**src/rtl/eth_pkg.sv**
```systemverilog
// Shared types and constants for the Ethernet II header parser.
package eth_pkg;

   localparam int HDR_BYTES = 14;
   localparam logic [47:0] ETH_BCAST_MAC = 48'hFFFF_FFFF_FFFF;

   typedef struct packed {
      logic [47:0] dst;
      logic [47:0] src;
      logic [15:0] ethertype;
   } eth_hdr_t;

   typedef enum logic [1:0] {
      HDR     = 2'd0,
      PAYLOAD = 2'd1,
      DROP    = 2'd2
   } parse_state_e;

endpackage

```
**src/rtl/axis_reg_slice.sv**
```systemverilog
// One-entry AXI-Stream register stage; full throughput when the sink is always ready.
module axis_reg_slice #(
   parameter int DATA_WIDTH = 8
) (
   input  logic                  clk,
   input  logic                  rst,
   input  logic [DATA_WIDTH-1:0] in_data,
   input  logic                  in_valid,
   input  logic                  in_last,
   output logic                  in_ready,
   output logic [DATA_WIDTH-1:0] out_data,
   output logic                  out_valid,
   output logic                  out_last,
   input  logic                  out_ready
);

   assign in_ready = !out_valid || out_ready;

   always_ff @(posedge clk or posedge rst) begin
      if (rst) begin
         out_data  <= '0;
         out_valid <= 1'b0;
         out_last  <= 1'b0;
      end else if (in_ready) begin
         out_valid <= in_valid;
         if (in_valid) begin
            out_data <= in_data;
            out_last <= in_last;
         end
      end
   end

endmodule

```
**src/rtl/eth_header_parser.sv**
```systemverilog
// Strips the 14-byte Ethernet II header into sideband fields and forwards the payload.
// Define ETH_MAC_FILTER_EN to drop frames not addressed to LOCAL_MAC or broadcast.
//
// state   | meaning
// HDR     | shifting in header bytes, index 0..13
// PAYLOAD | forwarding payload bytes through the output register
// DROP    | discarding a filtered frame until tlast (ETH_MAC_FILTER_EN only)
module eth_header_parser
   import eth_pkg::*;
#(
   parameter int DATA_WIDTH = 8,
   parameter int HDR_BYTES  = 14,
   parameter int CNT_WIDTH  = 16
`ifdef ETH_MAC_FILTER_EN
   ,
   parameter logic [47:0] LOCAL_MAC = 48'h02_00_00_00_00_01
`endif
) (
   input  logic                  clk,
   input  logic                  rst,
   input  logic [DATA_WIDTH-1:0] s_tdata,
   input  logic                  s_tvalid,
   input  logic                  s_tlast,
   output logic                  s_tready,
   output logic [DATA_WIDTH-1:0] m_tdata,
   output logic                  m_tvalid,
   output logic                  m_tlast,
   input  logic                  m_tready,
   output logic                  hdr_valid,
   output logic [47:0]           dst_mac,
   output logic [47:0]           src_mac,
   output logic [15:0]           ethertype,
   output logic [CNT_WIDTH-1:0]  frame_cnt,
   output logic [CNT_WIDTH-1:0]  runt_cnt
);

   parse_state_e state, state_nxt;
   logic [3:0]   idx;
   logic [111:0] hdr_sr;
   eth_hdr_t     hdr_new;
   logic         s_hs;
   logic         hdr_done;
   logic         hdr_accept;
   logic         slice_in_valid;
   logic         slice_in_ready;

   // Header as it will look once the current byte is shifted in.
   assign hdr_new  = {hdr_sr[103:0], s_tdata};
   assign s_hs     = s_tvalid && s_tready;
   assign hdr_done = (state == HDR) && s_hs && (idx == 4'(HDR_BYTES - 1));

`ifdef ETH_MAC_FILTER_EN
   assign hdr_accept = (hdr_new.dst == LOCAL_MAC) || (hdr_new.dst == ETH_BCAST_MAC);
`else
   assign hdr_accept = 1'b1;
`endif

   always_comb begin
      state_nxt      = state;
      s_tready       = 1'b0;
      slice_in_valid = 1'b0;
      case (state)
         HDR: begin
            s_tready = 1'b1;
            if (hdr_done && !s_tlast) begin
`ifdef ETH_MAC_FILTER_EN
               state_nxt = hdr_accept ? PAYLOAD : DROP;
`else
               state_nxt = PAYLOAD;
`endif
            end
         end
         PAYLOAD: begin
            s_tready       = slice_in_ready;
            slice_in_valid = s_tvalid;
            if (s_hs && s_tlast) state_nxt = HDR;
         end
`ifdef ETH_MAC_FILTER_EN
         DROP: begin
            s_tready = 1'b1;
            if (s_tvalid && s_tlast) state_nxt = HDR;
         end
`endif
         default: state_nxt = HDR;
      endcase
   end

   always_ff @(posedge clk or posedge rst) begin
      if (rst) state <= HDR;
      else     state <= state_nxt;
   end

   always_ff @(posedge clk or posedge rst) begin
      if (rst) begin
         idx       <= '0;
         hdr_sr    <= '0;
         hdr_valid <= 1'b0;
         dst_mac   <= '0;
         src_mac   <= '0;
         ethertype <= '0;
         frame_cnt <= '0;
         runt_cnt  <= '0;
      end else begin
         hdr_valid <= 1'b0;
         if (state == HDR && s_hs) begin
            hdr_sr <= hdr_new;
            if (hdr_done) begin
               idx <= '0;
               if (hdr_accept) begin
                  dst_mac   <= hdr_new.dst;
                  src_mac   <= hdr_new.src;
                  ethertype <= hdr_new.ethertype;
                  hdr_valid <= 1'b1;
                  frame_cnt <= frame_cnt + 1'b1;
               end
            end else if (s_tlast) begin
               idx      <= '0;
               runt_cnt <= runt_cnt + 1'b1;
            end else begin
               idx <= idx + 1'b1;
            end
         end
      end
   end

   axis_reg_slice #(.DATA_WIDTH(DATA_WIDTH)) u_out_slice (
      .clk       (clk),
      .rst       (rst),
      .in_data   (s_tdata),
      .in_valid  (slice_in_valid),
      .in_last   (s_tlast),
      .in_ready  (slice_in_ready),
      .out_data  (m_tdata),
      .out_valid (m_tvalid),
      .out_last  (m_tlast),
      .out_ready (m_tready)
   );

endmodule

```
**config.mk**
```make
export PLATFORM = ihp-sg13g2
export DESIGN_NAME = eth_header_parser
export DESIGN_NICKNAME = d
export VERILOG_FILES = /design/src/rtl/eth_pkg.sv /design/src/rtl/axis_reg_slice.sv /design/src/rtl/eth_header_parser.sv
export SDC_FILE = /design/constraint.sdc
export NUM_CORES = 1
export LEC_CHECK = 0
export ABC_AREA = 1
export CORE_MARGIN = 22
export CORE_UTILIZATION = 61
export DETAILED_ROUTE_END_ITERATION = 16
export DONT_BUFFER_PORTS = 1
export GPL_ROUTABILITY_DRIVEN = 1
export PLACE_DENSITY = 0.89
export SETUP_SLACK_MARGIN = 0.02
export SLEW_MARGIN = 20
export SYNTH_ARGS = -nofsm -noshare
export SYNTH_HDL_FRONTEND = slang
export SYNTH_SLANG_ARGS = --single-unit
```
**constraint.sdc**
```tcl
create_clock -name clk -period 7.3 [get_ports clk]
set_input_delay 0.73 -clock clk [delete_from_list [all_inputs] [get_ports clk]]
set_output_delay 0.73 -clock clk [all_outputs]
set_load 0.05 [all_outputs]
```
==> summary.txt, run 1 <==
STATUS
--------------------------------------------------------------------------------
Outcome ........................................................... complete, no violations

DETAILED ROUTING
--------------------------------------------------------------------------------
TritonRoute pass-1 iters ..........................................            4
Number of vias per cell ...........................................         6.43
Final routed wire length divided by cell count ....................      30.6 um
Final wirelength ..................................................      33.8 mm
Count of antenna-violating nets left after detailed routing .......            0
Number of DRC markers in iteration 0 ..............................          378
Post-route DRC violation count ....................................            0
Vias after detailed routing .......................................        7,081

SETUP PATH
--------------------------------------------------------------------------------
Standard cell with the maximum stage delay on the critical path ...        buf_1
Crit end category .................................................         flop
Start-to-end type of the worst setup path ......................... primary input to flop
Crit path launch type ............................................. primary input
Worst r2r dst ..................................................... src_mac[22]$_DFFE_PP0P_
CP cell instances ................................................. nor2b_2 -> nand2_2 -> buf_1 -> buf_1 -> buf_1 -> buf_1 -> buf_1 -> buf_1 -> buf_1 -> nand2_1 -> o21ai_1
Worst Path Required ...............................................      7.46 ns
Critical path's most frequent cell ................................        buf_1
Count of cell instances traversed by the critical path ............           11
Cell count of the worst reg-to-reg path ...........................           12
Largest delay contributor family on the critical path ............. buffers and inverters
Signal arrival time at the worst endpoint .........................      2.31 ns
Reg2Reg Setup Slack ...............................................      5.29 ns
Critical Path Fanout Max ..........................................            8
Delay of the slowest critical-path stage ..........................      0.21 ns
Buf+Inv Stages, Crit Path .........................................            7
Launch point of the worst reg-to-reg path ......................... idx[0]$_DFFE_PP0P_

HOLD PATH
--------------------------------------------------------------------------------
Kind of path behind the tightest hold check ....................... flop to flop
Min-Delay Path Depth ..............................................            2
Startpoint of the most critical hold path ......................... hdr_sr[56]$_DFFE_PP0P_
End point of the worst hold path .................................. hdr_sr[64]$_DFFE_PP0P_

FINAL LAYOUT
--------------------------------------------------------------------------------
Leading cell type in the layout, fill and taps excluded ...........     dfrbpq_1
Antenna Cells .....................................................            0
Fraction of final layout cells with drive strength greater than 1 .       0.0608
Most frequent cells in the layout ................................. dfrbpq_1 (264), nand2_1 (226), o21ai_1 (213), inv_1 (123), buf_1 (115)
Layout area overhead ..............................................        12.9%
Core utilization of the finished layout ...........................        0.698
Number of nets in the layout ......................................        1,110

TIMING
--------------------------------------------------------------------------------
Setup repair after global routing missed its margin ...............           no
Setup TNS .........................................................         0 ns
Final setup margin ................................................      5.15 ns
Final worst path period share .....................................        0.295
Pin slew with the least headroom to its limit .....................     0.504 ns
Max Freq ..........................................................    0.464 GHz
Fin. max-slew vios ................................................            0
Number of max-fanout violations in the final report ...............            0
Worst slew slack as a fraction of its limit .......................        0.799
Final number of setup-violating endpoints .........................            0
Post-route clock skew .............................................   0.00574 ns
Min Tclk post-route ...............................................      2.15 ns
Hold violation total from the final report ........................            0

LOGIC SYNTHESIS
--------------------------------------------------------------------------------
Mux cell area share after synthesis ...............................      0.00769
Seq cells post-synth ..............................................          264
Compound-Gate Fraction of Synth Area ..............................        0.110
Seq/Total Area, Yosys .............................................        0.685
Dominant synthesized flop cell ....................................     dfrbpq_1
Netlist cell types ................................................           25
Post-Synthesis Cell Area ..........................................   0.0189 mm2
Synth Area per Inst ...............................................     19.1 um2
Syn Inst Count ....................................................          989
Post-synthesis share of cell area spent on xor and xnor gates .....       0.0208
Largest family of logic cells by synthesized area ................. simple AND/OR/NAND/NOR gates
Total of warnings raised by yosys .................................            1
Syn Nets ..........................................................        1,002
Simple-gate share of the synthesized area .........................        0.118

PLACE
--------------------------------------------------------------------------------
Post-DP HPWL ......................................................      25.1 mm
IO Port Bufs ......................................................            0
Global placement routability congestion ...........................        0.550
Setup Slack @ Placement ...........................................      4.85 ns

POWER
--------------------------------------------------------------------------------
Maximum ir drop on the vdd rail ...................................    0.00307 V
Cell leakage power ................................................     0.747 uW
Total power of the final layout ...................................      3940 uW
Power density over the cells ......................................   185 mW/mm2

CLOCKING
--------------------------------------------------------------------------------
H-Tree Level Count ................................................            3
# clock sinks .....................................................          264
Worst-path clk slew ...............................................      0.03 ns
Number of setup buffers added after CTS ...........................            0
Master cell of the clock root buffer ..............................        buf_8
CTS buffer count ..................................................           42
Clock latency on the worst-skew pair ..............................      0.30 ns
Number of hold buffers added after CTS ............................            0
Deepest clock path buffer count ...................................            3
Post-cts resize count .............................................            0
CTS tree ..........................................................         done

GLOBAL ROUTING
--------------------------------------------------------------------------------
First-pass GRT wire length ........................................      51.5 mm
Number of global-route vias before repair .........................        6,939
Overall track demand over capacity in global routing ..............       0.0923
Remaining global-route overflow ...................................            0
Antenna violations before repair ..................................            0
Maximum number of pins on one net before global-route repair ......            9

DIE
--------------------------------------------------------------------------------
Chip Height .......................................................       220 um
Initial Utilization ...............................................        0.618
Number of rows in the core area ...................................           46
Number of tapcells ................................................            0
Die footprint .....................................................   0.0484 mm2
X dimension of the die ............................................       220 um
Core Footprint ....................................................   0.0305 mm2
Number of I/O pins ................................................          169

FLOW RUN
--------------------------------------------------------------------------------
MaxCap Viol Count .................................................            0

how the worst max path moves through the flow:
stage | start | to | slack [ns]
2_1_floorplan | rst | dst_mac[0]$_DFFE_PP0P_ | 1.90
3_3_place_gp | s_tvalid | src_mac[22]$_DFFE_PP0P_ | 4.97
3_5_place_dp | s_tvalid | hdr_sr[17]$_DFFE_PP0P_ | 4.85
4_1_cts | s_tvalid | src_mac[22]$_DFFE_PP0P_ | 5.18
5_1_grt | s_tvalid | src_mac[22]$_DFFE_PP0P_ | 5.01
6_report | s_tvalid | src_mac[22]$_DFFE_PP0P_ | 5.15
registers in the layout (all words and copies together) (netlist names), 4 cells and up:
signal / count
dst_mac: 48
ethertype: 16
frame_cnt: 16
hdr_sr: 104
idx: 4
runt_cnt: 16
src_mac: 48
u_out_slice.out_data: 8
area by class of cell:
| cell class | count | area (um2) |
|---|---|---|
| clock buffers | 49 | 2030 |
| multi-input cells | 549 | 4840 |
| repair buffers | 115 | 835 |
| flip-flops and latches | 264 | 12900 |
| inverters | 125 | 684 |
| fillers | 1226 | 9230 |
layer usage:
metal   GRT usage  up-vias  routed length [um]
Metal2      0.247     3343               19100
Metal5          0        -                   0
Metal3      0.131      132               13700
Metal4    0.00413        0                 957
Metal1          -     3606                   -
per-stage QoR:
stage | cells | instance area (um2) | hold WS, ns
floorplan | 989 | 18900 | 0.268
global placement | 1053 | 19300 | 0.270
detailed placement | 1053 | 19300 | 0.275
CTS | 1102 | 21300 | 0.275
global route | 1102 | 21300 | 0.294
finish | 1102 | 21300 | 0.280
cell families after synthesis:
| logic type | Yosys count |
|---|---|
| xor+xnor | 27 |
| buf+inv | 176 |
| simple gates | 286 |
| flops | 264 |
| mux | 8 |
| compound gates | 228 |
cells in the mapped netlist, types with 3 or more instances:
cell | count | area share
mux2_1 | 8 | 0.0077
nor2_1 | 14 | 0.0054
nor2b_1 | 6 | 0.0029
nor2_2 | 5 | 0.0029
nand4_1 | 4 | 0.0023
inv_1 | 123 | 0.035
o21ai_1 | 213 | 0.10
buf_1 | 49 | 0.019
xnor2_1 | 20 | 0.015
nor3_2 | 6 | 0.0052
nand2_2 | 3 | 0.0017
dfrbpq_1 | 264 | 0.68
a21oi_1 | 15 | 0.0072
nand3_1 | 14 | 0.0067
nand2_1 | 226 | 0.087
xor2_1 | 7 | 0.0054
where the power goes:
part           switching [uW]  internal, uW  total (uW)
Combinational             131          67.7         199
Clock                     418           883        1300
Sequential                228          2210        2440
Total                     776          3160        3940
worst min-delay path: cells and delay by family, from the launching register on:
| kind | cells | cell delay, ns |
|---|---|---|
| AO/OA/AOI/OAI | 1 | 0.04 |
| flip-flops | 1 | 0.17 |
| AND/OR/NAND/NOR | 1 | 0.04 |
No activity file was read; power rests on OpenSTA's default activity.
==> run 2: changes to the inputs <==
CORE_UTILIZATION = 55   (was 61)
PLACE_DENSITY = 0.85   (was 0.89)
clock period = 1.9 ns   (was 7.3 ns; I/O delays follow)
==> run 2 against run 1 <==
Effect of this change:
- routed wire length rose by 3.2%
- count of clock-buffer cells in the layout did not move
- cell area rose by 1.8%
- clock power rose to 3.9 times the previous value
- final cell count rose by 3.1%
- die area rose by 8.7%
- sequential share of layout area fell by 1.1 points
- utilization fell by 5.1 points
- register-to-register slack got worse by 5.0 ns
- global-route usage fell by 0.46 points
==> summary.txt, run 2 (synthesis results as in run 1) <==
FINAL LAYOUT
----------------------------------------------------------------------------------
Fraction of final layout cells with drive strength greater than 1 ...       0.0695
Layout filler cell count ............................................        1,465
Layout area overhead ................................................        14.9%
Regs by FF count .................................................... hdr_sr x104, dst_mac x48, src_mac x48
Antenna Cells .......................................................            0
Number of nets in the layout ........................................        1,144
Flip-flop count of the largest register, all copies and words added .          104
Most frequent cells in the layout ................................... dfrbpq_1 (264), nand2_1 (226), o21ai_1 (213), buf_1 (128), inv_1 (122)
Biggest register ....................................................       hdr_sr
Leading cell type in the layout, fill and taps excluded .............     dfrbpq_1

PLACE
----------------------------------------------------------------------------------
Post-DP HPWL ........................................................      26.0 mm
IO Port Bufs ........................................................            0
Global placement routability congestion .............................        0.545

HOLD PATH
----------------------------------------------------------------------------------
Kind of path behind the tightest hold check ......................... primary input to flop

GLOBAL ROUTING
----------------------------------------------------------------------------------
Number of global-route vias before repair ...........................        7,157
Maximum number of pins on one net before global-route repair ........            9
Remaining global-route overflow .....................................            0
First-pass GRT wire length ..........................................      52.9 mm
Antenna violations before repair ....................................            0
Overall track demand over capacity in global routing ................       0.0876

TIMING
----------------------------------------------------------------------------------
Setup TNS ...........................................................         0 ns
Fin. max-slew vios ..................................................            0
Post-route clock skew ...............................................   0.00647 ns
Hold violation total from the final report ..........................            0
Final worst path period share .......................................        0.837
Final number of setup-violating endpoints ...........................            0
Number of max-fanout violations in the final report .................            0
Worst slew slack as a fraction of its limit .........................        0.877
Setup repair after global routing missed its margin .................           no
Max Freq ............................................................    0.629 GHz
Min Tclk post-route .................................................      1.59 ns
Pin slew with the least headroom to its limit .......................     0.309 ns

DETAILED ROUTING
----------------------------------------------------------------------------------
Number of vias per cell .............................................         6.32
Number of DRC markers in iteration 0 ................................          323
Count of antenna-violating nets left after detailed routing .........            0
Final wirelength ....................................................      34.9 mm
Vias after detailed routing .........................................        7,178
Final routed wire length divided by cell count ......................      30.7 um
Post-route DRC violation count ......................................            0
Metal3 layer wire length in the routed design .......................      14.7 mm
Total length of routed Metal4 wires .................................       804 um
Metal2 WL ...........................................................      19.3 mm
TritonRoute pass-1 iters ............................................            5

STATUS
----------------------------------------------------------------------------------
Outcome ............................................................. complete, no violations

SETUP PATH
----------------------------------------------------------------------------------
Critical Path Fanout Max ............................................            5
Crit path launch type ...............................................         flop
Start-to-end type of the worst setup path ........................... flop to flop
Signal arrival time at the worst endpoint ...........................      1.77 ns
CP cell instances ................................................... inv_2 -> nor3_2 -> nand3_1 -> nor2_2 -> nand3_1 -> nor3_2 -> nand3_1 -> nand2_1 -> nand2_1
Standard cell with the maximum stage delay on the critical path .....     dfrbpq_1
Worst Path Required .................................................      2.08 ns
Delay of the slowest critical-path stage ............................      0.33 ns
Crit end category ...................................................         flop
Critical path's most frequent cell ..................................      nand3_1

DIE
----------------------------------------------------------------------------------
Chip Height .........................................................       229 um
Number of I/O pins ..................................................          169
Die footprint .......................................................   0.0526 mm2
Number of rows in the core area .....................................           48
Initial Utilization .................................................        0.563
Number of tapcells ..................................................            0
X dimension of the die ..............................................       229 um
Core Footprint ......................................................   0.0335 mm2

CLOCKING
----------------------------------------------------------------------------------
H-Tree Level Count ..................................................            3
Deepest clock path buffer count .....................................            3
CTS buffer count ....................................................           42
CTS tree ............................................................         done
Clock latency on the worst-skew pair ................................      0.30 ns
# clock sinks .......................................................          264
Worst-path clk slew .................................................      0.02 ns
Master cell of the clock root buffer ................................        buf_8

POWER
----------------------------------------------------------------------------------
Total power of the final layout .....................................    15,200 uW
Switching power share of the total ..................................        0.198
Internal power contribution .........................................    12,200 uW
Sw power ............................................................      3020 uW
Share of power burned in combinational logic ........................        0.063
Clock share of power ................................................        0.330
Maximum ir drop on the vdd rail .....................................    0.00962 V
Part of the total power dissipated in sequential elements ...........        0.607
Power density over the cells ........................................   701 mW/mm2
Cell leakage power ..................................................     0.906 uW

FLOW RUN
----------------------------------------------------------------------------------
MaxCap Viol Count ...................................................            0

-- run 2: changes by cell type in the layout (fill, tap and decap cells not counted) --
cell           before  now
buf_1             115  128
buf_2               0   10
buf_8               9   10
dlygate4sd3_1       0   10
inv_1             123  122
inv_4               0    1
-- run 2: path summary, 6_finish.rpt --
path,from,end,slack [ns],cells after the start
setup / recovery,runt_cnt[2]$_DFFE_PP0P_,runt_cnt[15]$_DFFE_PP0P_,0.31,9
hold / removal,s_tdata[1],u_out_slice.out_data[1]$_DFFE_PP0P_,0.02,2
setup reg to reg,runt_cnt[2]$_DFFE_PP0P_,runt_cnt[15]$_DFFE_PP0P_,0.31,9
hold reg to reg,hdr_sr[46]$_DFFE_PP0P_,hdr_sr[54]$_DFFE_PP0P_,0.28,2
max in group asynchronous,rst,dst_mac[17]$_DFFE_PP0P_,1.14,5
min in group asynchronous,rst,u_out_slice.out_data[3]$_DFFE_PP0P_,0.06,1
-- run 2: what timing repair did --
action	in CTS	in global routing
resized for setup	0	0
hold endpoints to repair	16	1
hold buffers	9	1
setup buffers	0	0
-- run 2: power by group through the flow --
stage	logic, uW	registers [uW]	clock network, uW
global route	1070	9300	5250
global placement	880	9280	0
detailed placement	925	9300	0
floorplan	556	9290	0
finish	952	9230	5020
CTS	957	9250	5060
-- run 2: area by class of cell --
cell class | count | area (um2) | share of cell area
Clock buffer | 49 | 2030 | 0.0934
Inverter | 125 | 689 | 0.0318
Multi-Input combinational cell | 549 | 4840 | 0.223
Sequential cell | 264 | 12900 | 0.596
Timing Repair Buffer | 149 | 1210 | 0.0556
-- run 2: per-stage QoR --
step	utilization	cell area (um2)	std cells	setup slack, ns	hold slack (ns)
after floorplan	-	18900	989	0.344	0.262
after global placement	0.582	19500	1077	0.448	0.266
after detailed placement	0.582	19500	1077	0.315	0.278
after CTS	0.647	21700	1135	0.320	0.0000176
after global routing	0.647	21700	1136	0.172	0.00623
final	0.647	21700	1136	0.310	0.0247
-- run 2: critical path: cells and delay by family, from the launching register on --
kind	cells	cell delay, ns
buffers and inverters	1	0.11
AND/OR/NAND/NOR	8	1.04
flip-flops	1	0.33
-- run 2: layer usage --
metal / vias up / track usage / part of all wire
Metal3: 151 / 0.132 / 0.42
Metal2: 3361 / 0.230 / 0.55
Metal1: 3666 / - / -
Metal5: - / 0 / 0
Metal4: 0 / 0 / 0.023
